This design was run with modified .lib files in place of the original ASAP7 PDK's. Gate delays, capacitances and power were changed (see the excerpt below), so these are not the results of the original ASAP7. The PDK's .lef, .gds and wire RC files are unchanged.

[config.mk]
export PLATFORM = asap7
export DESIGN_NAME = pwm_duty_sequencer_flat
export DESIGN_NICKNAME = d
export VERILOG_FILES = /design/src/rtl/pwm_duty_sequencer_pkg.sv /design/src/rtl/pwm_duty_sequencer_if.sv /design/src/rtl/pwm_duty_sequencer_period_counter.sv /design/src/rtl/pwm_duty_sequencer.sv /design/src/flat_wrapper.sv
export SDC_FILE = /design/constraint.sdc
export NUM_CORES = 1
export LEC_CHECK = 0
export BC_NLDM_LIB_FILES = /design/modified/asap7sc7p5t_AO_RVT_FF_nldm_211120.lib /design/modified/asap7sc7p5t_INVBUF_RVT_FF_nldm_220122.lib /design/modified/asap7sc7p5t_OA_RVT_FF_nldm_211120.lib /design/modified/asap7sc7p5t_SIMPLE_RVT_FF_nldm_211120.lib /design/modified/asap7sc7p5t_SEQ_RVT_FF_nldm_220123.lib
export BUFFER_PORTS_ARGS = -buffer_cell BUFx2_ASAP7_75t_R
export CAP_MARGIN = 20
export CORE_AREA = 1 1 17.5 17.7
export CORNER = BC
export CTS_BUF_LIST = BUFx2_ASAP7_75t_R
export CTS_CLUSTER_DIAMETER = 5
export DETAILED_ROUTE_END_ITERATION = 10
export DIE_AREA = 0 0 18.5 18.7
export PLACE_DENSITY = 0.68
export SLEW_MARGIN = 20
export SYNTH_ARGS = -nofsm -noshare
export SYNTH_HDL_FRONTEND = slang
export SYNTH_SLANG_ARGS = --single-unit
export TNS_END_PERCENT = 50
[constraint.sdc]
# times in ps, capacitances in fF
create_clock -name clk_in -period 881 [get_ports clk_in]
set_clock_uncertainty 10 [all_clocks]
set_input_delay 132.15 -clock clk_in [delete_from_list [all_inputs] [get_ports clk_in]]
set_output_delay 132.15 -clock clk_in [all_outputs]
set_load 1 [all_outputs]
[src/rtl/pwm_duty_sequencer_pkg.sv]
// rtl/pwm_duty_sequencer_pkg.sv - sequencer state encoding, defaults and duty step helper (PWM_SEQ_RAMP_EN selects ramped steps)
package pwm_seq_pkg;

    localparam int DEFAULT_PERIOD_W = 8;

    typedef logic [1:0] state_t;

    localparam state_t IDLE     = 2'd0;
    localparam state_t ARMED    = 2'd1;
    localparam state_t PLAY     = 2'd2;
    localparam state_t STOPPING = 2'd3;

    // Duty value to present after a boundary when heading towards tgt
    function automatic logic [7:0] step_toward(input logic [7:0] cur, input logic [7:0] tgt);
`ifdef PWM_SEQ_RAMP_EN
        if (cur < tgt) begin
            return cur + 8'd1;
        end else if (cur > tgt) begin
            return cur - 8'd1;
        end else begin
            return cur;
        end
`else
        return (cur == tgt) ? cur : tgt;
`endif
    endfunction

endpackage

[src/rtl/pwm_duty_sequencer_if.sv]
// rtl/pwm_duty_sequencer_if.sv - host/PWM-side signal bundle for the duty sequencer
interface pwm_duty_sequencer_if #(
    parameter int AW     = 4,
    parameter int HOLD_W = 8
);
    logic              wr_en;
    logic [AW-1:0]     wr_addr;
    logic [7:0]        wr_data;
    logic [AW-1:0]     seq_last;
    logic [HOLD_W-1:0] hold_periods;
    logic              loop;
    logic              start;
    logic              stop;
    logic [7:0]        Dato;
    logic              period_start;
    logic              busy;
    logic              done;
    logic [AW-1:0]     idx;

    modport master (
        output wr_en, wr_addr, wr_data, seq_last, hold_periods, loop, start, stop,
        input  Dato, period_start, busy, done, idx
    );

    modport slave (
        input  wr_en, wr_addr, wr_data, seq_last, hold_periods, loop, start, stop,
        output Dato, period_start, busy, done, idx
    );
endinterface

[src/rtl/pwm_duty_sequencer_period_counter.sv]
// rtl/pwm_duty_sequencer_period_counter.sv - free-running PWM period counter with boundary flag
module pwm_period_counter
    import pwm_seq_pkg::*;
#(
    parameter int PERIOD_W = DEFAULT_PERIOD_W
) (
    input  logic i_clk,
    input  logic i_reset,
    output logic o_boundary
);

    logic [PERIOD_W-1:0] r_cnt;

    // Count 0..2**PERIOD_W-1 and wrap, mirroring the PWM block's own counter
    always_ff @(posedge i_clk) begin
        if (i_reset) begin
            r_cnt <= '0;
        end else begin
            r_cnt <= r_cnt + PERIOD_W'(1);
        end
    end

    // A period boundary is the cycle the count sits at zero
    always_comb begin
        o_boundary = (r_cnt == '0);
    end

endmodule

[src/rtl/pwm_duty_sequencer.sv]
// rtl/pwm_duty_sequencer.sv - plays a duty table into the PWM Dato input, one entry per N periods (PWM_SEQ_RAMP_EN: ramped steps)
module pwm_duty_sequencer
    import pwm_seq_pkg::*;
#(
    parameter int DEPTH    = 16,
    parameter int AW       = 4,
    parameter int PERIOD_W = DEFAULT_PERIOD_W,
    parameter int HOLD_W   = 8
) (
    input  logic                 clk_in,
    input  logic                 reset,
    pwm_duty_sequencer_if.slave  bus
);

    state_t            r_state;
    state_t            w_next_state;
    logic [7:0]        r_table [DEPTH];
    logic [7:0]        r_dato;
    logic [7:0]        r_target;
    logic [AW-1:0]     r_idx;
    logic [HOLD_W-1:0] r_hold;
    logic              r_done;
    logic              r_fin;

    logic              w_boundary;
    logic              w_last;
    logic              w_settled;
    logic              w_advance;
    logic              w_finish;
    logic [AW-1:0]     w_adv_idx;
    logic [7:0]        w_adv_val;
    logic [7:0]        w_adv_step;
    logic [7:0]        w_tbl0;
    logic [7:0]        w_ramp_step;
    logic [7:0]        w_zero_step;

    pwm_period_counter #(.PERIOD_W(PERIOD_W)) u_period (
        .i_clk      (clk_in),
        .i_reset    (reset),
        .o_boundary (w_boundary)
    );

    // Single write port; table contents deliberately survive reset
    always_ff @(posedge clk_in) begin
        if (bus.wr_en) begin
            r_table[bus.wr_addr] <= bus.wr_data;
        end
    end

    // Advance decisions and async table reads; idx beyond a lowered seq_last counts as last
    always_comb begin
        w_last      = (r_idx >= bus.seq_last);
        w_adv_idx   = w_last ? '0 : r_idx + AW'(1);
        w_adv_val   = r_table[w_adv_idx];
        w_adv_step  = step_toward(r_dato, w_adv_val);
        w_tbl0      = r_table[0];
        w_ramp_step = step_toward(r_dato, r_target);
        w_zero_step = step_toward(r_dato, 8'h00);
        w_settled   = (r_dato == r_target);
        w_advance   = w_boundary && w_settled && (r_hold == '0);
        w_finish    = w_advance && w_last && !bus.loop;
    end

    // State register
    always_ff @(posedge clk_in) begin
        if (reset) begin
            r_state <= IDLE;
        end else begin
            r_state <= w_next_state;
        end
    end

    // Next-state: stop beats start and beats a same-cycle boundary
    always_comb begin
        w_next_state = r_state;
        case (r_state)
            IDLE: begin
                if (bus.start && !bus.stop) begin
                    w_next_state = ARMED;
                end
            end
            ARMED: begin
                if (bus.stop) begin
                    w_next_state = STOPPING;
                end else if (w_boundary) begin
                    w_next_state = PLAY;
                end
            end
            PLAY: begin
                if (bus.stop) begin
                    w_next_state = STOPPING;
                end else if (w_finish) begin
                    w_next_state = (w_zero_step == 8'h00) ? IDLE : STOPPING;
                end
            end
            STOPPING: begin
                if (w_boundary && (w_zero_step == 8'h00)) begin
                    w_next_state = IDLE;
                end
            end
            default: w_next_state = IDLE;
        endcase
    end

    // Datapath: Dato, idx and hold count only move on period boundaries
    always_ff @(posedge clk_in) begin
        if (reset) begin
            r_dato   <= 8'h00;
            r_target <= 8'h00;
            r_idx    <= '0;
            r_hold   <= '0;
            r_done   <= 1'b0;
            r_fin    <= 1'b0;
        end else begin
            r_done <= 1'b0;
            case (r_state)
                IDLE: begin
                    if (bus.start && !bus.stop) begin
                        r_idx <= '0;
                        r_fin <= 1'b0;
                    end
                end
                ARMED: begin
                    if (!bus.stop && w_boundary) begin
                        r_target <= w_tbl0;
                        r_dato   <= step_toward(r_dato, w_tbl0);
                        r_hold   <= bus.hold_periods;
                    end
                end
                PLAY: begin
                    if (!bus.stop && w_boundary) begin
                        if (!w_settled) begin
                            // Still ramping: the hold count restarts until the target is reached
                            r_dato <= w_ramp_step;
                            r_hold <= bus.hold_periods;
                        end else if (r_hold != '0) begin
                            r_hold <= r_hold - HOLD_W'(1);
                        end else if (!w_last || bus.loop) begin
                            r_idx    <= w_adv_idx;
                            r_target <= w_adv_val;
                            r_dato   <= w_adv_step;
                            r_hold   <= bus.hold_periods;
                        end else begin
                            r_target <= 8'h00;
                            r_dato   <= w_zero_step;
                            if (w_zero_step == 8'h00) begin
                                r_done <= 1'b1;
                            end else begin
                                r_fin <= 1'b1;
                            end
                        end
                    end
                end
                STOPPING: begin
                    if (bus.stop) begin
                        r_fin <= 1'b0;
                    end
                    if (w_boundary) begin
                        r_target <= 8'h00;
                        r_dato   <= w_zero_step;
                        if (w_zero_step == 8'h00) begin
                            // A finish that had to ramp down reports done on reaching zero
                            r_done <= r_fin && !bus.stop;
                            r_fin  <= 1'b0;
                        end
                    end
                end
                default: begin
                    r_dato <= 8'h00;
                end
            endcase
        end
    end

    // Outputs: busy covers every non-idle state
    always_comb begin
        bus.Dato         = r_dato;
        bus.idx          = r_idx;
        bus.busy         = (r_state != IDLE);
        bus.done         = r_done;
        bus.period_start = w_boundary;
    end

endmodule
[src/flat_wrapper.sv]
// flat-port wrapper written by rule: the top's interface ports become plain ports
module pwm_duty_sequencer_flat import pwm_seq_pkg::*;
#(
    parameter int DEPTH    = 16,
    parameter int AW       = 4,
    parameter int PERIOD_W = DEFAULT_PERIOD_W,
    parameter int HOLD_W   = 8
)
  (clk_in, reset, bus_wr_en, bus_wr_addr, bus_wr_data, bus_seq_last, bus_hold_periods, bus_loop, bus_start, bus_stop, bus_Dato, bus_period_start, bus_busy, bus_done, bus_idx);
  pwm_duty_sequencer_if #(.AW(AW), .HOLD_W(HOLD_W)) bus_i ();
  input  logic clk_in;
  input  logic reset;
  input wire logic [$bits(bus_i.wr_en)-1:0] bus_wr_en;
  input wire logic [$bits(bus_i.wr_addr)-1:0] bus_wr_addr;
  input wire logic [$bits(bus_i.wr_data)-1:0] bus_wr_data;
  input wire logic [$bits(bus_i.seq_last)-1:0] bus_seq_last;
  input wire logic [$bits(bus_i.hold_periods)-1:0] bus_hold_periods;
  input wire logic [$bits(bus_i.loop)-1:0] bus_loop;
  input wire logic [$bits(bus_i.start)-1:0] bus_start;
  input wire logic [$bits(bus_i.stop)-1:0] bus_stop;
  output wire logic [$bits(bus_i.Dato)-1:0] bus_Dato;
  output wire logic [$bits(bus_i.period_start)-1:0] bus_period_start;
  output wire logic [$bits(bus_i.busy)-1:0] bus_busy;
  output wire logic [$bits(bus_i.done)-1:0] bus_done;
  output wire logic [$bits(bus_i.idx)-1:0] bus_idx;
  assign bus_i.wr_en = bus_wr_en;
  assign bus_i.wr_addr = bus_wr_addr;
  assign bus_i.wr_data = bus_wr_data;
  assign bus_i.seq_last = bus_seq_last;
  assign bus_i.hold_periods = bus_hold_periods;
  assign bus_i.loop = bus_loop;
  assign bus_i.start = bus_start;
  assign bus_i.stop = bus_stop;
  assign bus_Dato = bus_i.Dato;
  assign bus_period_start = bus_i.period_start;
  assign bus_busy = bus_i.busy;
  assign bus_done = bus_i.done;
  assign bus_idx = bus_i.idx;
  pwm_duty_sequencer #(.DEPTH(DEPTH), .AW(AW), .PERIOD_W(PERIOD_W), .HOLD_W(HOLD_W)) u_core (.clk_in(clk_in), .reset(reset), .bus(bus_i));
endmodule
[asap7_excerpts/config.mk]
# From asap7/config.mk (excerpt)
# A value set with ?= is a default, which the design's own settings replace.
export DONT_USE_CELLS          = *x1p*_ASAP7* *xp*_ASAP7*
export DONT_USE_CELLS          += SDF* ICG*
export IO_PLACER_H             ?= M4
export IO_PLACER_V             ?= M5
export PLACE_DENSITY ?= 0.60
export MIN_ROUTING_LAYER       ?= M2
export MIN_CLK_ROUTING_LAYER   ?= M4
export MAX_ROUTING_LAYER       ?= M7
[asap7_excerpts/tech.lef]
# From asap7/lef/asap7_tech_1x_201209.lef (excerpt)
LAYER M1
  TYPE ROUTING ;
  DIRECTION VERTICAL ;
  PITCH 0.036 ;
  WIDTH 0.018 ;
END M1
LAYER M2
  TYPE ROUTING ;
  DIRECTION HORIZONTAL ;
  WIDTH 0.018 ;
  PITCH 0.045 0.036 ;
END M2
LAYER M3
  TYPE ROUTING ;
  DIRECTION VERTICAL ;
  PITCH 0.036 ;
  WIDTH 0.018 ;
END M3
LAYER M4
  TYPE ROUTING ;
  DIRECTION HORIZONTAL ;
  PITCH 0.048 ;
  WIDTH 0.024 ;
END M4
LAYER M5
  TYPE ROUTING ;
  DIRECTION VERTICAL ;
  PITCH 0.048 ;
  WIDTH 0.024 ;
END M5
LAYER M6
  TYPE ROUTING ;
  DIRECTION HORIZONTAL ;
  PITCH 0.064 ;
  WIDTH 0.032 ;
END M6
LAYER M7
  TYPE ROUTING ;
  DIRECTION VERTICAL ;
  PITCH 0.064 ;
  WIDTH 0.032 ;
  TYPE ROUTING ;
  DIRECTION VERTICAL ;
END M7
# From asap7/lef/asap7sc7p5t_28_R_1x_220121a.lef (excerpt)
SITE asap7sc7p5t
  CLASS CORE ;
  SIZE 0.054 BY 0.270 ;
END asap7sc7p5t
[asap7_excerpts/setRC.tcl]
# From asap7/setRC.tcl (excerpt)
# Resistance in kohm and capacitance in fF, per um of wire. Final timing uses extracted values instead.
set_layer_rc -layer M2 -resistance 4.62311E-02 -capacitance 1.84542E-01
set_layer_rc -layer M3 -resistance 3.63251E-02 -capacitance 1.53955E-01
set_layer_rc -layer M4 -resistance 2.03083E-02 -capacitance 1.89434E-01
set_layer_rc -layer M5 -resistance 1.93005E-02 -capacitance 1.71593E-01
set_layer_rc -layer M6 -resistance 1.18619E-02 -capacitance 1.76146E-01
set_layer_rc -layer M7 -resistance 1.25311E-02 -capacitance 1.47030E-01
set_wire_rc -signal -resistance 3.23151E-02 -capacitance 1.73323E-01
set_wire_rc -clock -resistance 5.13971E-02 -capacitance 1.44549E-01
[asap7_excerpts/modified/cells.lib]
/* Modified .lib (not the original ASAP7 values) */
/* Excerpt of the modified library that the flow read. Cells: for some kinds of gate, the type with
   the most instances after synthesis of the first run. It also covers part of the worst setup path
   after layout of the first run. Some of that path's arcs have their delay table, with only the
   index points near the path's slews and loads. Of an arc's conditions, only those that set its
   delay on the path are kept. The other tables are samples, cut to their first index points. Units
   and nominal conditions, the same in each file, are given once. Other cells, attributes and tables
   are omitted. */
/* /design/modified/asap7sc7p5t_AO_RVT_FF_nldm_211120.lib (modified) */
library (asap7sc7p5t_AO_RVT_FF_nldm_211120) {
  delay_model : table_lookup;
  capacitive_load_unit (1,ff);
  leakage_power_unit : "1pW";
  time_unit : "1ps";
  voltage_unit : "1V";
  input_threshold_pct_fall : 50;
  input_threshold_pct_rise : 50;
  nom_voltage : 0.77;
  output_threshold_pct_fall : 50;
  output_threshold_pct_rise : 50;
  slew_lower_threshold_pct_fall : 10;
  slew_lower_threshold_pct_rise : 10;
  slew_upper_threshold_pct_fall : 90;
  slew_upper_threshold_pct_rise : 90;
  lu_table_template (delay_template_7x7_x1) {
    variable_1 : input_net_transition;
    variable_2 : total_output_net_capacitance;
  }
  power_lut_template (power_template_7x7_x1) {
    variable_1 : input_transition_time;
    variable_2 : total_output_net_capacitance;
  }
  cell (AO21x1_ASAP7_75t_R) {
    area : 0.08748;
    leakage_power () {
      value : 105.799;
    }
    pin (Y) {
      direction : output;
      function : "(A1 * A2) + (B)";
      internal_power () {
        related_pin : "B";
        when : "(!A1 * !A2)";
        rise_power (power_template_7x7_x1) {
          index_1 ("5, 10, 20");
          index_2 ("0.72, 1.44, 2.88");
          values ( \
            "0.189336, 0.198243, 0.205968", \
            "0.180245, 0.187574, 0.195569", \
            "0.174922, 0.181566, 0.190009" \
          );
        }
      }
    }
    pin (A1) {
      direction : input;
      capacitance : 0.657208;
      rise_capacitance : 0.657208;
      fall_capacitance : 0.648293;
    }
    pin (A2) {
      direction : input;
      capacitance : 0.672223;
      rise_capacitance : 0.672223;
      fall_capacitance : 0.672041;
    }
    pin (B) {
      direction : input;
      capacitance : 0.672531;
      rise_capacitance : 0.664427;
      fall_capacitance : 0.672531;
    }
  }
  cell (AO221x1_ASAP7_75t_R) {
    area : 0.1458;
    pin (Y) {
      direction : output;
      function : "(A1 * A2) + (B1 * B2) + (C)";
      timing () {
        related_pin : "A2";
        timing_sense : positive_unate;
        timing_type : combinational;
        when : "(A1 * !B1 * !B2 * !C)";
        cell_rise (delay_template_7x7_x1) {
          index_1 ("5, 10, 20");
          index_2 ("0.72, 1.44, 2.88");
          values ( \
            "30.7883, 34.7933, 41.6277", \
            "32.2823, 36.2805, 43.1268", \
            "35.3069, 39.2917, 46.0996" \
          );
        }
      }
    }
    pin (A1) {
      direction : input;
      capacitance : 0.555862;
      rise_capacitance : 0.547893;
      fall_capacitance : 0.555862;
    }
    pin (A2) {
      direction : input;
      capacitance : 0.519625;
      rise_capacitance : 0.51661;
      fall_capacitance : 0.519625;
    }
    pin (B1) {
      direction : input;
      capacitance : 0.604661;
      rise_capacitance : 0.604646;
      fall_capacitance : 0.604661;
    }
    pin (B2) {
      direction : input;
      capacitance : 0.569841;
      rise_capacitance : 0.569841;
      fall_capacitance : 0.564462;
    }
    pin (C) {
      direction : input;
      capacitance : 0.566477;
      rise_capacitance : 0.558289;
      fall_capacitance : 0.566477;
    }
  }
}
/* /design/modified/asap7sc7p5t_INVBUF_RVT_FF_nldm_220122.lib (modified) */
library (asap7sc7p5t_INVBUF_RVT_FF_nldm_211120) {
  lu_table_template (delay_template_7x7_x1) {
    variable_1 : input_net_transition;
    variable_2 : total_output_net_capacitance;
  }
  cell (BUFx2_ASAP7_75t_R) {
    area : 0.0729;
    leakage_power () {
      value : 72.1922;
    }
    pin (Y) {
      direction : output;
      function : "A";
      timing () {
        related_pin : "A";
        timing_sense : positive_unate;
        timing_type : combinational;
        cell_rise (delay_template_7x7_x1) {
          index_1 ("5, 10, 20");
          index_2 ("1.44, 2.88, 5.76");
          values ( \
            "13.3463, 15.7516, 20.0168", \
            "14.95, 17.3492, 21.6169", \
            "17.792, 20.1762, 24.4331" \
          );
        }
      }
    }
    pin (A) {
      direction : input;
      capacitance : 0.634746;
      rise_capacitance : 0.634746;
      fall_capacitance : 0.634377;
    }
  }
  cell (INVx1_ASAP7_75t_R) {
    area : 0.04374;
    leakage_power () {
      value : 28.7023;
    }
    pin (Y) {
      direction : output;
      function : "!A";
      timing () {
        related_pin : "A";
        timing_sense : negative_unate;
        timing_type : combinational;
        cell_rise (delay_template_7x7_x1) {
          index_1 ("5, 10, 20");
          index_2 ("0.72, 1.44, 2.88");
          values ( \
            "5.3025, 7.31871, 11.2668", \
            "6.81146, 9.03558, 12.9658", \
            "8.94693, 11.9012, 16.5565" \
          );
        }
      }
    }
    pin (A) {
      direction : input;
      capacitance : 0.854645;
      rise_capacitance : 0.854598;
      fall_capacitance : 0.854645;
    }
  }
}
/* /design/modified/asap7sc7p5t_OA_RVT_FF_nldm_211120.lib (modified) */
library (asap7sc7p5t_OA_RVT_FF_nldm_211120) {
  lu_table_template (delay_template_7x7_x1) {
    variable_1 : input_net_transition;
    variable_2 : total_output_net_capacitance;
  }
  power_lut_template (power_template_7x7_x1) {
    variable_1 : input_transition_time;
    variable_2 : total_output_net_capacitance;
  }
  cell (OA21x2_ASAP7_75t_R) {
    area : 0.10206;
    leakage_power () {
      value : 124.313;
    }
    pin (Y) {
      direction : output;
      function : "(A1 * B) + (A2 * B)";
      internal_power () {
        related_pin : "B";
        when : "(!A1 * A2)";
        rise_power (power_template_7x7_x1) {
          index_1 ("5, 10");
          index_2 ("1.44, 2.88");
          values ( \
            "0.236577, 0.247525", \
            "0.230148, 0.24037" \
          );
        }
      }
    }
    pin (A1) {
      direction : input;
      capacitance : 0.704927;
      rise_capacitance : 0.695537;
      fall_capacitance : 0.704927;
    }
    pin (A2) {
      direction : input;
      capacitance : 0.739279;
      rise_capacitance : 0.739279;
      fall_capacitance : 0.7392;
    }
    pin (B) {
      direction : input;
      capacitance : 0.725406;
      rise_capacitance : 0.725406;
      fall_capacitance : 0.717347;
    }
  }
  cell (OA31x2_ASAP7_75t_R) {
    area : 0.2187;
    pin (Y) {
      direction : output;
      function : "(A1 * B1) + (A2 * B1) + (A3 * B1)";
      timing () {
        related_pin : "B1";
        timing_sense : positive_unate;
        timing_type : combinational;
        when : "(A1 * !A2 * !A3)";
        cell_rise (delay_template_7x7_x1) {
          index_1 ("10, 20");
          index_2 ("2.88, 5.76");
          values ( \
            "43.2023, 51.2769", \
            "46.577, 54.6156" \
          );
        }
      }
    }
    pin (A1) {
      direction : input;
      capacitance : 1.11362;
      rise_capacitance : 1.09295;
      fall_capacitance : 1.11362;
    }
    pin (A2) {
      direction : input;
      capacitance : 1.11853;
      rise_capacitance : 1.10039;
      fall_capacitance : 1.11853;
    }
    pin (A3) {
      direction : input;
      capacitance : 1.32091;
      rise_capacitance : 1.32091;
      fall_capacitance : 1.31909;
    }
    pin (B1) {
      direction : input;
      capacitance : 0.634027;
      rise_capacitance : 0.634027;
      fall_capacitance : 0.62545;
    }
  }
}
/* /design/modified/asap7sc7p5t_SIMPLE_RVT_FF_nldm_211120.lib (modified) */
library (asap7sc7p5t_SIMPLE_RVT_FF_nldm_250407) {
  lu_table_template (delay_template_7x7) {
    variable_1 : input_net_transition;
    variable_2 : total_output_net_capacitance;
  }
  cell (AND3x1_ASAP7_75t_R) {
    area : 0.08748;
    cell_leakage_power : 57.3892;
    leakage_power () {
      value : 57.3892;
    }
    pin (Y) {
      direction : output;
      function : "(A * B * C)";
    }
    pin (A) {
      direction : input;
      capacitance : 0.731721;
      rise_capacitance : 0.730713;
      fall_capacitance : 0.731721;
    }
    pin (B) {
      direction : input;
      capacitance : 0.685941;
      rise_capacitance : 0.685941;
      fall_capacitance : 0.673429;
    }
    pin (C) {
      direction : input;
      capacitance : 0.722867;
      rise_capacitance : 0.722867;
      fall_capacitance : 0.709495;
    }
  }
  cell (AND5x2_ASAP7_75t_R) {
    area : 0.2916;
    pin (Y) {
      direction : output;
      function : "(A * B * C * D * E)";
      timing () {
        related_pin : "B";
        timing_sense : positive_unate;
        timing_type : combinational;
        cell_fall (delay_template_7x7) {
          index_1 ("10, 20, 40");
          index_2 ("5.76, 11.52");
          values ( \
            "23.4681, 30.3233", \
            "26.7601, 33.6271", \
            "32.2791, 39.218" \
          );
        }
      }
    }
    pin (A) {
      direction : input;
      capacitance : 1.21703;
      rise_capacitance : 1.21327;
      fall_capacitance : 1.21703;
    }
    pin (B) {
      direction : input;
      capacitance : 1.16323;
      rise_capacitance : 1.16323;
      fall_capacitance : 1.1285;
    }
    pin (C) {
      direction : input;
      capacitance : 1.19884;
      rise_capacitance : 1.19884;
      fall_capacitance : 1.1638;
    }
    pin (D) {
      direction : input;
      capacitance : 1.16154;
      rise_capacitance : 1.16154;
      fall_capacitance : 1.12252;
    }
    pin (E) {
      direction : input;
      capacitance : 1.14841;
      rise_capacitance : 1.14841;
      fall_capacitance : 1.10935;
    }
  }
  cell (MAJx2_ASAP7_75t_R) {
    area : 0.13122;
    cell_leakage_power : 117.821;
    leakage_power () {
      value : 117.821;
    }
    pin (Y) {
      direction : output;
      function : "(A * B) + (A * C) + (B * C)";
      timing () {
        related_pin : "A";
        timing_sense : positive_unate;
        timing_type : combinational;
        cell_rise (delay_template_7x7) {
          index_1 ("5, 10, 20");
          index_2 ("1.44, 2.88, 5.76");
          values ( \
            "27.4631, 31.712, 38.9807", \
            "29.85, 34.0923, 41.3433", \
            "34.5715, 38.8013, 46.0353" \
          );
        }
      }
    }
    pin (A) {
      direction : input;
      capacitance : 0.858116;
      rise_capacitance : 0.858116;
      fall_capacitance : 0.857718;
    }
    pin (B) {
      direction : input;
      capacitance : 1.62591;
      rise_capacitance : 1.61155;
      fall_capacitance : 1.62591;
    }
    pin (C) {
      direction : input;
      capacitance : 1.40018;
      rise_capacitance : 1.39686;
      fall_capacitance : 1.40018;
    }
  }
  cell (NAND2x1_ASAP7_75t_R) {
    area : 0.08748;
    cell_leakage_power : 51.8462;
    leakage_power () {
      value : 51.8462;
    }
    pin (Y) {
      direction : output;
      function : "(!A) + (!B)";
      timing () {
        related_pin : "A";
        timing_sense : negative_unate;
        timing_type : combinational;
        cell_rise (delay_template_7x7) {
          index_1 ("10, 20, 40, 80, 160, 320");
          index_2 ("5.76, 11.52, 23.04, 46.08");
          values ( \
            "23.9208, 39.7334, 71.2473, 134.209", \
            "27.51, 43.3656, 74.9256, 137.887", \
            "34.8296, 50.6854, 82.2514, 145.266", \
            "46.713, 65.2954, 97.0084, 160.012", \
            "63.6756, 88.2558, 126.039, 189.675", \
            "88.6551, 121.075, 170.948, 247.729" \
          );
        }
      }
    }
    pin (A) {
      direction : input;
      capacitance : 1.34872;
      rise_capacitance : 1.34872;
      fall_capacitance : 1.30664;
    }
    pin (B) {
      direction : input;
      capacitance : 1.35069;
      rise_capacitance : 1.34868;
      fall_capacitance : 1.35069;
    }
  }
  cell (NOR2x1_ASAP7_75t_R) {
    area : 0.08748;
    cell_leakage_power : 28.8999;
    leakage_power () {
      value : 28.8999;
    }
    pin (Y) {
      direction : output;
      function : "(!A * !B)";
      timing () {
        related_pin : "A";
        timing_sense : negative_unate;
        timing_type : combinational;
        cell_rise (delay_template_7x7) {
          index_1 ("5, 10");
          index_2 ("0.72, 1.44");
          values ( \
            "8.3746, 10.7062", \
            "9.87886, 12.2849" \
          );
        }
      }
    }
    pin (A) {
      direction : input;
      capacitance : 1.22017;
      rise_capacitance : 1.17908;
      fall_capacitance : 1.22017;
    }
    pin (B) {
      direction : input;
      capacitance : 1.23669;
      rise_capacitance : 1.23669;
      fall_capacitance : 1.2345;
    }
  }
  cell (OR3x1_ASAP7_75t_R) {
    area : 0.08748;
    cell_leakage_power : 93.1926;
    leakage_power () {
      value : 93.1926;
    }
    pin (Y) {
      direction : output;
      function : "(A) + (B) + (C)";
    }
    pin (A) {
      direction : input;
      capacitance : 0.62101;
      rise_capacitance : 0.62101;
      fall_capacitance : 0.619844;
    }
    pin (B) {
      direction : input;
      capacitance : 0.582528;
      rise_capacitance : 0.571387;
      fall_capacitance : 0.582528;
    }
    pin (C) {
      direction : input;
      capacitance : 0.613955;
      rise_capacitance : 0.601505;
      fall_capacitance : 0.613955;
    }
  }
  cell (OR4x1_ASAP7_75t_R) {
    area : 0.10206;
    pin (Y) {
      direction : output;
      function : "(A) + (B) + (C) + (D)";
      timing () {
        related_pin : "B";
        timing_sense : positive_unate;
        timing_type : combinational;
        cell_fall (delay_template_7x7) {
          index_1 ("20, 40");
          index_2 ("23.04, 46.08");
          values ( \
            "77.553, 127.136", \
            "81.4439, 131.005" \
          );
        }
      }
    }
    pin (A) {
      direction : input;
      capacitance : 0.624084;
      rise_capacitance : 0.624084;
      fall_capacitance : 0.622611;
    }
    pin (B) {
      direction : input;
      capacitance : 0.582963;
      rise_capacitance : 0.572037;
      fall_capacitance : 0.582963;
    }
    pin (C) {
      direction : input;
      capacitance : 0.581717;
      rise_capacitance : 0.569683;
      fall_capacitance : 0.581717;
    }
    pin (D) {
      direction : input;
      capacitance : 0.598921;
      rise_capacitance : 0.585836;
      fall_capacitance : 0.598921;
    }
  }
  cell (XNOR2x2_ASAP7_75t_R) {
    area : 0.16038;
    cell_leakage_power : 125.036;
    leakage_power () {
      value : 125.036;
    }
    pin (Y) {
      direction : output;
      function : "(A * B) + (!A * !B)";
      timing () {
        related_pin : "B";
        timing_sense : negative_unate;
        timing_type : combinational;
        when : "!A";
        cell_fall (delay_template_7x7) {
          index_1 ("10, 20, 40, 80");
          index_2 ("1.44, 2.88");
          values ( \
            "34.7761, 38.2721", \
            "37.355, 40.8528", \
            "40.923, 44.3885", \
            "45.9174, 49.3568" \
          );
        }
      }
    }
    pin (A) {
      direction : input;
      capacitance : 1.21211;
      rise_capacitance : 1.20493;
      fall_capacitance : 1.21211;
    }
    pin (B) {
      direction : input;
      capacitance : 1.13606;
      rise_capacitance : 1.13606;
      fall_capacitance : 1.0284;
    }
  }
}
/* /design/modified/asap7sc7p5t_SEQ_RVT_FF_nldm_220123.lib (modified) */
library (asap7sc7p5t_SEQ_RVT_FF_nldm_220123) {
  lu_table_template (delay_template_7x7) {
    variable_1 : input_net_transition;
    variable_2 : total_output_net_capacitance;
  }
  power_lut_template (passive_power_template_7x1) {
    variable_1 : input_transition_time;
  }
  cell (DFFHQNx1_ASAP7_75t_R) {
    area : 0.2916;
    leakage_power () {
      value : 195.907;
    }
    pin (QN) {
      direction : output;
      function : "IQN";
      timing () {
        related_pin : "CLK";
        timing_sense : non_unate;
        timing_type : rising_edge;
        cell_fall (delay_template_7x7) {
          index_1 ("40, 80");
          index_2 ("5.76, 11.52, 23.04");
          values ( \
            "71.4755, 89.5105, 122.765", \
            "77.7934, 95.8087, 129.087" \
          );
        }
      }
    }
    pin (CLK) {
      direction : input;
      capacitance : 0.673393;
      rise_capacitance : 0.667509;
      fall_capacitance : 0.673393;
      internal_power () {
        when : "(!D * !QN)";
        fall_power (passive_power_template_7x1) {
          index_1 ("5, 10");
          values ( \
            "1.1606, 1.15123" \
          );
        }
      }
    }
    pin (D) {
      direction : input;
      capacitance : 0.801542;
      rise_capacitance : 0.801542;
      fall_capacitance : 0.79884;
    }
    ff (IQN,IQNN) {
      clocked_on : "CLK";
      next_state : "!D";
    }
  }
}
(results with the modified .lib)
The excerpt's cells in the synthesized netlist of the first run
{"cell_type": "DFFHQNx1", "n": 168, "total_area_um2": 48.989}
{"cell_type": "OA21x2", "n": 98, "total_area_um2": 10.002}
{"cell_type": "AO21x1", "n": 96, "total_area_um2": 8.398}
{"cell_type": "NAND2x1", "n": 92, "total_area_um2": 8.048}
{"cell_type": "NOR2x1", "n": 82, "total_area_um2": 7.173}
{"cell_type": "BUFx2", "n": 61, "total_area_um2": 4.447}
{"cell_type": "AND3x1", "n": 52, "total_area_um2": 4.549}
{"cell_type": "INVx1", "n": 48, "total_area_um2": 2.100}
{"cell_type": "AO221x1", "n": 34, "total_area_um2": 4.957}
{"cell_type": "OR3x1", "n": 18, "total_area_um2": 1.575}
{"cell_type": "XNOR2x2", "n": 15, "total_area_um2": 2.406}
{"cell_type": "OA31x2", "n": 4, "total_area_um2": 0.875}
{"cell_type": "AND5x2", "n": 1, "total_area_um2": 0.292}
{"cell_type": "MAJx2", "n": 1, "total_area_um2": 0.131}
{"cell_type": "OR4x1", "n": 1, "total_area_um2": 0.102}
{"cell_type": "types not in the excerpt (40)", "n": 225, "total_area_um2": 29.087}
{"cell_type": "all cells", "n": 996, "total_area_um2": 133.130}

Cell delays on the worst setup path of the routed design of the first run
Extracted parasitics: loads include the wires, and delays are computed at the effective capacitance, not at the whole load.
{"block": "layout_path_start", "kind": "register -> register", "launch_clk_at_ps": 72.6}
{"cell_type": "DFFHQNx1", "pins": "CLK -> QN", "edge_in_out": "rise -> fall", "wire_delay_in_ps": 0.0, "in_slew_ps": 45.7, "fanout": 12, "load_fF": 14.07, "arc_delay_ps": 96.7, "t_out_ps": 169.3}
{"cell_type": "OA211x2", "pins": "A1 -> Y", "edge_in_out": "fall -> fall", "wire_delay_in_ps": 1.6, "in_slew_ps": 99.5, "fanout": 2, "load_fF": 1.46, "arc_delay_ps": 66.2, "t_out_ps": 237.1}
{"cell_type": "OR4x1", "pins": "B -> Y", "edge_in_out": "fall -> fall", "wire_delay_in_ps": 0.1, "in_slew_ps": 20.5, "fanout": 36, "load_fF": 31.82, "arc_delay_ps": 91.1, "t_out_ps": 328.3}
{"cell_type": "NAND2x1", "pins": "A -> Y", "edge_in_out": "fall -> rise", "wire_delay_in_ps": 7.3, "in_slew_ps": 164.6, "fanout": 20, "load_fF": 16.79, "arc_delay_ps": 104.9, "t_out_ps": 440.6}
{"cell_type": "OA21x2", "pins": "A1 -> Y", "edge_in_out": "rise -> rise", "wire_delay_in_ps": 4.5, "in_slew_ps": 145.3, "fanout": 1, "load_fF": 0.68, "arc_delay_ps": 58.8, "t_out_ps": 503.8}
{"cell_type": "AO221x1", "pins": "A2 -> Y", "edge_in_out": "rise -> rise", "wire_delay_in_ps": 0.1, "in_slew_ps": 17.2, "fanout": 1, "load_fF": 1.00, "arc_delay_ps": 36.0, "t_out_ps": 539.9}
{"cell_type": "OA31x2", "pins": "B1 -> Y", "edge_in_out": "rise -> rise", "wire_delay_in_ps": 0.1, "in_slew_ps": 18.3, "fanout": 3, "load_fF": 4.00, "arc_delay_ps": 48.8, "t_out_ps": 588.8}
{"cell_type": "XNOR2x2", "pins": "B -> Y", "edge_in_out": "rise -> fall", "wire_delay_in_ps": 0.7, "in_slew_ps": 31.6, "fanout": 1, "load_fF": 1.40, "arc_delay_ps": 39.3, "t_out_ps": 628.8}
{"cell_type": "AND5x2", "pins": "B -> Y", "edge_in_out": "fall -> fall", "wire_delay_in_ps": 0.2, "in_slew_ps": 12.4, "fanout": 3, "load_fF": 2.94, "arc_delay_ps": 20.8, "t_out_ps": 649.8}
{"cell_type": "NAND2x1", "pins": "A -> Y", "edge_in_out": "fall -> rise", "wire_delay_in_ps": 0.4, "in_slew_ps": 12.0, "fanout": 8, "load_fF": 7.89, "arc_delay_ps": 30.1, "t_out_ps": 680.2}
{"cell_type": "AO32x1", "pins": "A2 -> Y", "edge_in_out": "rise -> rise", "wire_delay_in_ps": 0.4, "in_slew_ps": 55.8, "fanout": 1, "load_fF": 0.90, "arc_delay_ps": 39.0, "t_out_ps": 719.6}
{"block": "layout_path_end", "arrival_ps": 719.6, "required_time_ps": 928.0, "path_slack_ps": 208.3}

(results with the modified .lib)
==> results of run 1 <==
through the flow:
step / cells / hold slack, ps / area (sq um)
after floorplan: 996 / 47.2 / 133
after global placement: 1081 / 49.9 / 132
after detailed placement: 1081 / 49.4 / 132
after CTS: 1113 / 51.7 / 136
after global routing: 1113 / 53.1 / 136
final: 1113 / 51.4 / 136
cell type report:
type	count	area share, %
Clock buffer	17	0.910
Multi-Input combinational cell	697	54.7
Timing Repair Buffer	45	2.42
Tap cell	122	2.61
Clock inverter	15	1.83
Inverter	49	1.58
Sequential cell	168	36.0
synth_stat cells (20+ instances only):
cell type | count | share of area [%]
AO21x1 | 96 | 6.3
DFFHQNx1 | 168 | 37
NAND2x1 | 92 | 6.0
AND3x1 | 52 | 3.4
BUFx2 | 61 | 3.3
INVx1 | 48 | 1.6
AND2x2 | 41 | 2.7
AO221x1 | 34 | 3.7
OA211x2 | 20 | 1.8
OA22x2 | 29 | 3.2
OA21x2 | 98 | 7.5
NOR2x1 | 82 | 5.4
power by group:
part | switching, mW | internal (mW) | total [mW]
sequential | 0.0570 | 0.603 | 0.660
combinational | 0.108 | 0.174 | 0.281
clock | 0.144 | 0.0582 | 0.202
worst max-delay path, cell delays in order, from the launching register on:
cell and delay, ps:
DFFHQNx1 97, OA211x2 66, OR4x1 91, NAND2x1 105
OA21x2 59, AO221x1 36, OA31x2 49, XNOR2x2 39
AND5x2 21, NAND2x1 30, AO32x1 39
placed cells by master (no fill, tap or decap), drive strengths merged, types with 3 or more instances in the layout:
cell,instances
AND2,42
AND3,52
AND4,12
AO21,99
AO22,5
AO221,37
AO222,7
AO32,6
AOI21,9
AOI211,4
AOI22,3
AOI221,7
BUF,62
CKINVDC,5
DFFHQN,168
INV,59
NAND2,94
NOR2,83
NOR3,4
OA21,98
OA211,20
OA22,29
OA31,4
OAI21,10
OAI22,11
OR2,6
OR3,20
OR4,3
XNOR2,15
XOR2,5
sequential cells by signal (all words and copies together), names as in the netlist:
name                   flops
u_core.r_table           128
u_core.bus.Dato            8
u_core.r_hold              8
u_core.r_target            8
u_core.u_period.r_cnt      8
u_core.bus.idx             4
u_core.r_state             2
u_core.bus.done            1
u_core.r_fin               1
cells by family (layout without fill, tap and decap cells):
family / count (synthesis) / in the layout
buf+inv: 131 / 126
flops: 168 / 168
compound gates: 354 / 354
simple gates: 322 / 322
xor+xnor: 20 / 20
fa+ha+maj: 1 / 1
how the worst max path moves through the flow:
stage	startpoint	end	slack (ps)	cells after the start
after floorplan	bus_seq_last[0]	u_core.bus.Dato[4]$_SDFFE_PP0P_	340	13
after global placement	bus_seq_last[0]	u_core.bus.Dato[4]$_SDFFE_PP0P_	200	11
after detailed placement	bus_seq_last[1]	u_core.bus.Dato[4]$_SDFFE_PP0P_	189	11
after CTS	u_core.bus.idx[1]$_SDFFE_PP0P_	u_core.bus.Dato[6]$_SDFFE_PP0P_	220	10
after global routing	u_core.bus.idx[1]$_SDFFE_PP0P_	u_core.bus.Dato[0]$_SDFFE_PP0P_	197	10
final	u_core.bus.idx[1]$_SDFFE_PP0P_	u_core.bus.Dato[6]$_SDFFE_PP0P_	208	10
routing by layer:
| metal | up-vias | routed length [um] | GRT usage [%] |
|---|---|---|---|
| M7 | - | 0 | 0 |
| M6 | 0 | 0 | 0 |
| M5 | 0 | 49 | 1.86 |
| M4 | 48 | 281 | 2.36 |
| M3 | 536 | 1360 | 19.1 |
| M2 | 5075 | 1210 | 25.9 |
| M1 | 3512 | - | - |
==> impl_results.md, run 1 <==
- Worst-path clk slew: 46 ps
- Pwr per Cell Area: roughly 8400 nW/um^2
- Ys flop type: DFFHQNx1
- Ports: 45
- Reg2reg path depth: 10
- Number of hold violations in the final report: 0
- Worst Path Required: 928 ps
- Path type of the worst min-delay path: reg -> reg
- Kind of critical path: reg -> reg
- Post-CTS Resized: 0
- Simple-Gate Fraction of Synth Area: approximately 22%
- Gpl congestion: 0.601
- Drt via density: a little over 8
- Crit Path Max Fanout: 36
- ANT nets after route: 0
- Initial Utilization: about half
- Die Height: 18.7 um
- Area of the multi-input gates: 74.4 sq um
- Drt wl/cell: 2.61 um
- Post-DP HPWL: 2030 um
- Lkg Pwr: just under 90 nW
- Nets@finish: ~1,000
- Largest net degree at the start of global routing: 37
- Root Buffer: BUFx2
- Slew Limit Fails: 0
- Initial drt markers: between 200 and 300
- Tot Pwr: roughly 1.1 mW
- Final WS setup: 208 ps
- Final period utilization: approximately three quarters
- Min cycle time layout: about 670 ps
- Reg-to-Reg End: u_core.bus.Dato[6]$_SDFFE_PP0P_
- Endpoints failing setup: 0
- CTS Hold Bufs: 0
- Slew headroom: 32.6%
- Place WS: around 190 ps
- Fin util: between 50% and 60%
- Reg area: 49.0 sq um
- Via count: 9,171
- CP arrival: 720 ps
- Setup TNS: 0 ps
- Syn Inst Count: 996
- Synthesized area per cell: 0.134 sq um
- Hold Crit Depth: 2
- Peak Freq: 1.49 GHz
- Fillcell total: 1,379
- Clock sink total: ~170
- First-pass GRT wire length: about 4400 um
- DIE WIDTH: roughly 19 um
- Clk Latency, worst-skew pair: between 70 and 80 ps
- Syn. warnings: 1
- Synth cell types: 55
- CTS H-Tree Depth: 4
- Congestion Overflow GR: 0
- Adder-Cell Fraction of Synth Area: 0.0986%
- Syn Nets: 1,026
- Postcts setup bufs: 0
- Cell Rows: ~60
- XOR/XNOR share of the synthesized area: roughly 2.4%
- Drt total wl: 2910 um
- Status: finished clean
- Core Footprint: 271 sq um
- CTS tree: built
- Worst min-delay path endpoint: u_core.r_target[7]$_SDFFE_PP0P_
- Register bit count reported by yosys: approximately 170
- Clock buffer count from CTS: 17
- Compound-Gate Fraction of Synth Area: between 30 and 40%
- Peak VDD IR: between 0.002 and 0.003 V
- Total GRT Usage: about 10%
- N_diodes: 0
- Area Growth Syn to Fin: 2.28%
- Synth Cell Area: 133 sq um
- RSZ-0062 raised after global routing: no
- Port Buffers: 44
- Max-Cap Viols: 0
- Die ar.: 346 sq um
- Residual DRC: 0
- DRT Pass-1 Iters: 4
- Clock tree buffer depth: 2
- Largest family of logic cells by synthesized area: compound AO/OA/AOI/OAI gates
- Crit path launch type: flop
- CP endpoint kind: flop
- Share of cells above drive strength 1: between 30 and 40%
- Vias in the first global route: approximately 7,900
- R2R Path Start: u_core.bus.idx[1]$_SDFFE_PP0P_
- Worst reg-to-reg setup slack: ~210 ps
- Worst-Margin Slew: about 220 ps
- Register area share after synthesis: around 37%
- Share of flip-flops with an asynchronous set or reset: 0%
- HP Start: u_core.r_target[7]$_SDFFE_PP0P_
Power figures use the tool's default switching activity.
==> run 2, diff against run 1 <==
==> constraint.sdc (replaced) <==
# times in ps, capacitances in fF
create_clock -name clk_in -period 620 [get_ports clk_in]
set_clock_uncertainty 10 [all_clocks]
set_input_delay 93 -clock clk_in [delete_from_list [all_inputs] [get_ports clk_in]]
set_output_delay 93 -clock clk_in [all_outputs]
set_load 1 [all_outputs]
(results with the modified .lib)
==> run 2 against run 1 <==
  * Combinational power grew 43%
  * Global-route usage shrank 0.067 points
  * Critical path depth is the same
  * Critical endpoint unchanged
  * Largest power group unchanged
  * Highest routed layer unchanged
==> impl_results.md, run 2 (synthesis results as in run 1) <==
- Slew Limit Fails: 0 (unchanged)
- Port Buffers: 44 (unchanged)
- Setup TNS: 0 ps (unchanged)
- Most frequent cell on the critical path: AO221x1
- Crit-path cells: XNOR2x2 > OR4x1 > AND2x2 > AO221x1 > AO221x1 > AO21x2 > OA211x2 > AND5x2 > NAND2x1 > AO32x1
- Path type of the worst min-delay path: in -> reg
- CP max stage delay: 82 ps (-23 ps)
- Share of cells above drive strength 1: 33.6% (+0.87 points)
- Nets@finish: 1,021 (+1.3%)
- Area Growth Syn to Fin: 2.86%
- Status: finished clean
- Design area: 137 sq um (+0.57%)
- Max-Cap Viols: 0 (unchanged)
- Post-CTS Resized: 0 (unchanged)
- Worst-Margin Slew: 186 ps (-29.6 ps)
- N_diodes: 0 (unchanged)
- First-pass GRT wire length: 4370 um (-0.66%)
- Root Buffer: BUFx2
- Vias in the first global route: 8,033 (+2.1%)
- DIE WIDTH: 18.5 um (unchanged)
- Biggest register: u_core.r_table
- Commonest non-fill, non-tap cell in the layout: DFFHQNx1
- Clock sink total: 168 (unchanged)
- Gpl congestion: 0.600 (-0.22%)
- CP arrival: 607 ps (-113 ps)
- Die Height: 18.7 um (unchanged)
- Post-DP HPWL: 2000 um (-1.7%)
- Hold Crit Depth: 3 (+1)
- ANT nets after route: 0 (unchanged)
- Drt total wl: 2880 um (-1.0%)
- Number of flip-flops in the largest register: 128 (unchanged)
- CTS H-Tree Depth: 4 (unchanged)
- CTS tree: built
- Clock tree buffer depth: 2 (unchanged)
- DRT Pass-1 Iters: 4 (unchanged)
- Worst Path Required: 668 ps (-260 ps)
- Via count: 9,186 (+0.16%)
- CTS Hold Bufs: 0 (unchanged)
- Reg2reg path depth: 10 (unchanged)
- Drt wl/cell: 2.55 um (-2.2%)
- Number of hold violations in the final report: 0 (unchanged)
- Crit path launch type: flop
- Clock buffer count from CTS: 17 (unchanged)
- Clk Latency, worst-skew pair: 75 ps (about the same)
- Crit Path Max Fanout: 29 (-19%)
- Kind of critical path: reg -> reg
- RSZ-0062 raised after global routing: no
- Congestion Overflow GR: 0 (unchanged)
- Initial drt markers: 222 (-25%)
- Worst-path clk slew: 45 ps (about the same)
- CP endpoint kind: flop
- Largest net degree at the start of global routing: 30 (-19%)
- Final period utilization: 90.2% (+14 points)
- Cell Rows: 61 (unchanged)
- Most frequent cells in the layout: DFFHQNx1 (168), OA21x2 (98), AO21x1 (96), NAND2x1 (92), NOR2x1 (82)
- Min cycle time layout: 559 ps (-114 ps)
- Ports: 45 (unchanged)
- Lkg Pwr: 89.1 nW (+1.7%)
- Pwr per Cell Area: 11,900 nW/um^2 (+42%)
- Peak VDD IR: 0.00422 V (+64%)
- Drt via density: 8.16 (-0.99%)
- Total GRT Usage: 10.0% (-0.067 points)
- CP max stage cell: DFFHQNx1
- Die ar.: 346 sq um (unchanged)
- Initial Utilization: 49.1% (unchanged)
- Endpoints failing setup: 0 (unchanged)
- Slew headroom: 41.8% (+9.3 points)
- Core Footprint: 271 sq um (unchanged)
- Placed Area: 134 sq um (+0.86%)
- Postcts setup bufs: 0 (unchanged)
- Peak Freq: 1.79 GHz (+20%)
- Residual DRC: 0 (unchanged)
[run 2: cell count changes in the layout (fill, tap and decap cells not counted), sizes merged]
cell,previous run,this run
CKINVDC,5,3
BUF,62,76
INV,59,60
[run 2: cell type report]
class                   instances  area [sq um]
clock buffers                  18          1.31
clock inverters                14          2.06
fillers                      1414           134
inverters                      49          2.16
multi-input cells             697          74.4
flip-flops and latches        168          49.0
well taps                     122          3.56
repair buffers                 58          4.43
[run 2: layer usage]
layer / up-vias / track usage [%] / wire, um
M7: - / 0 / 0
M6: 0 / 0 / 0
M5: 0 / 1.87 / 46
M4: 47 / 2.47 / 280
M3: 523 / 19.5 / 1370
M2: 5079 / 24.9 / 1180
M1: 3537 / - / -
[run 2: path summary, 6_finish.rpt]
path	from	endpoint	slack [ps]
worst max-delay path	u_core.bus.idx[2]$_SDFFE_PP0P_	u_core.bus.Dato[6]$_SDFFE_PP0P_	61
worst min-delay path	bus_stop	u_core.bus.done$_SDFF_PP0_	31
worst max register to register	u_core.bus.idx[2]$_SDFFE_PP0P_	u_core.bus.Dato[6]$_SDFFE_PP0P_	61
worst min register to register	u_core.r_target[7]$_SDFFE_PP0P_	u_core.r_target[7]$_SDFFE_PP0P_	52
[run 2: critical path, delay by kind of cell, from the launching register on]
kind	cells	cell delay [ps]
AOI/OAI and AO/OA	5	231
and+or+nand+nor	4	163
DFF	1	82
xor gates and xnor gates	1	48
[run 2: stage by stage]
step | util (%) | std cells | power [mW] | hold WS [ps] | setup WS (ps)
floorplan | - | 996 | 1.32 | 47.2 | 118
global placement | 49.2 | 1094 | 1.35 | 48.8 | 47.2
detailed placement | 49.2 | 1094 | 1.36 | 49.5 | 43.9
CTS | 50.5 | 1126 | 1.63 | 29.8 | 66.9
global route | 50.5 | 1126 | 1.67 | 27.7 | 48.2
finish | 50.5 | 1126 | 1.63 | 31.3 | 61.0
[run 2: where the power goes]
part           switching (mW)  internal (mW)  leakage (nW)
clock network           0.210         0.0863          1.68
logic                   0.154          0.247          54.5
registers              0.0784          0.857          32.9
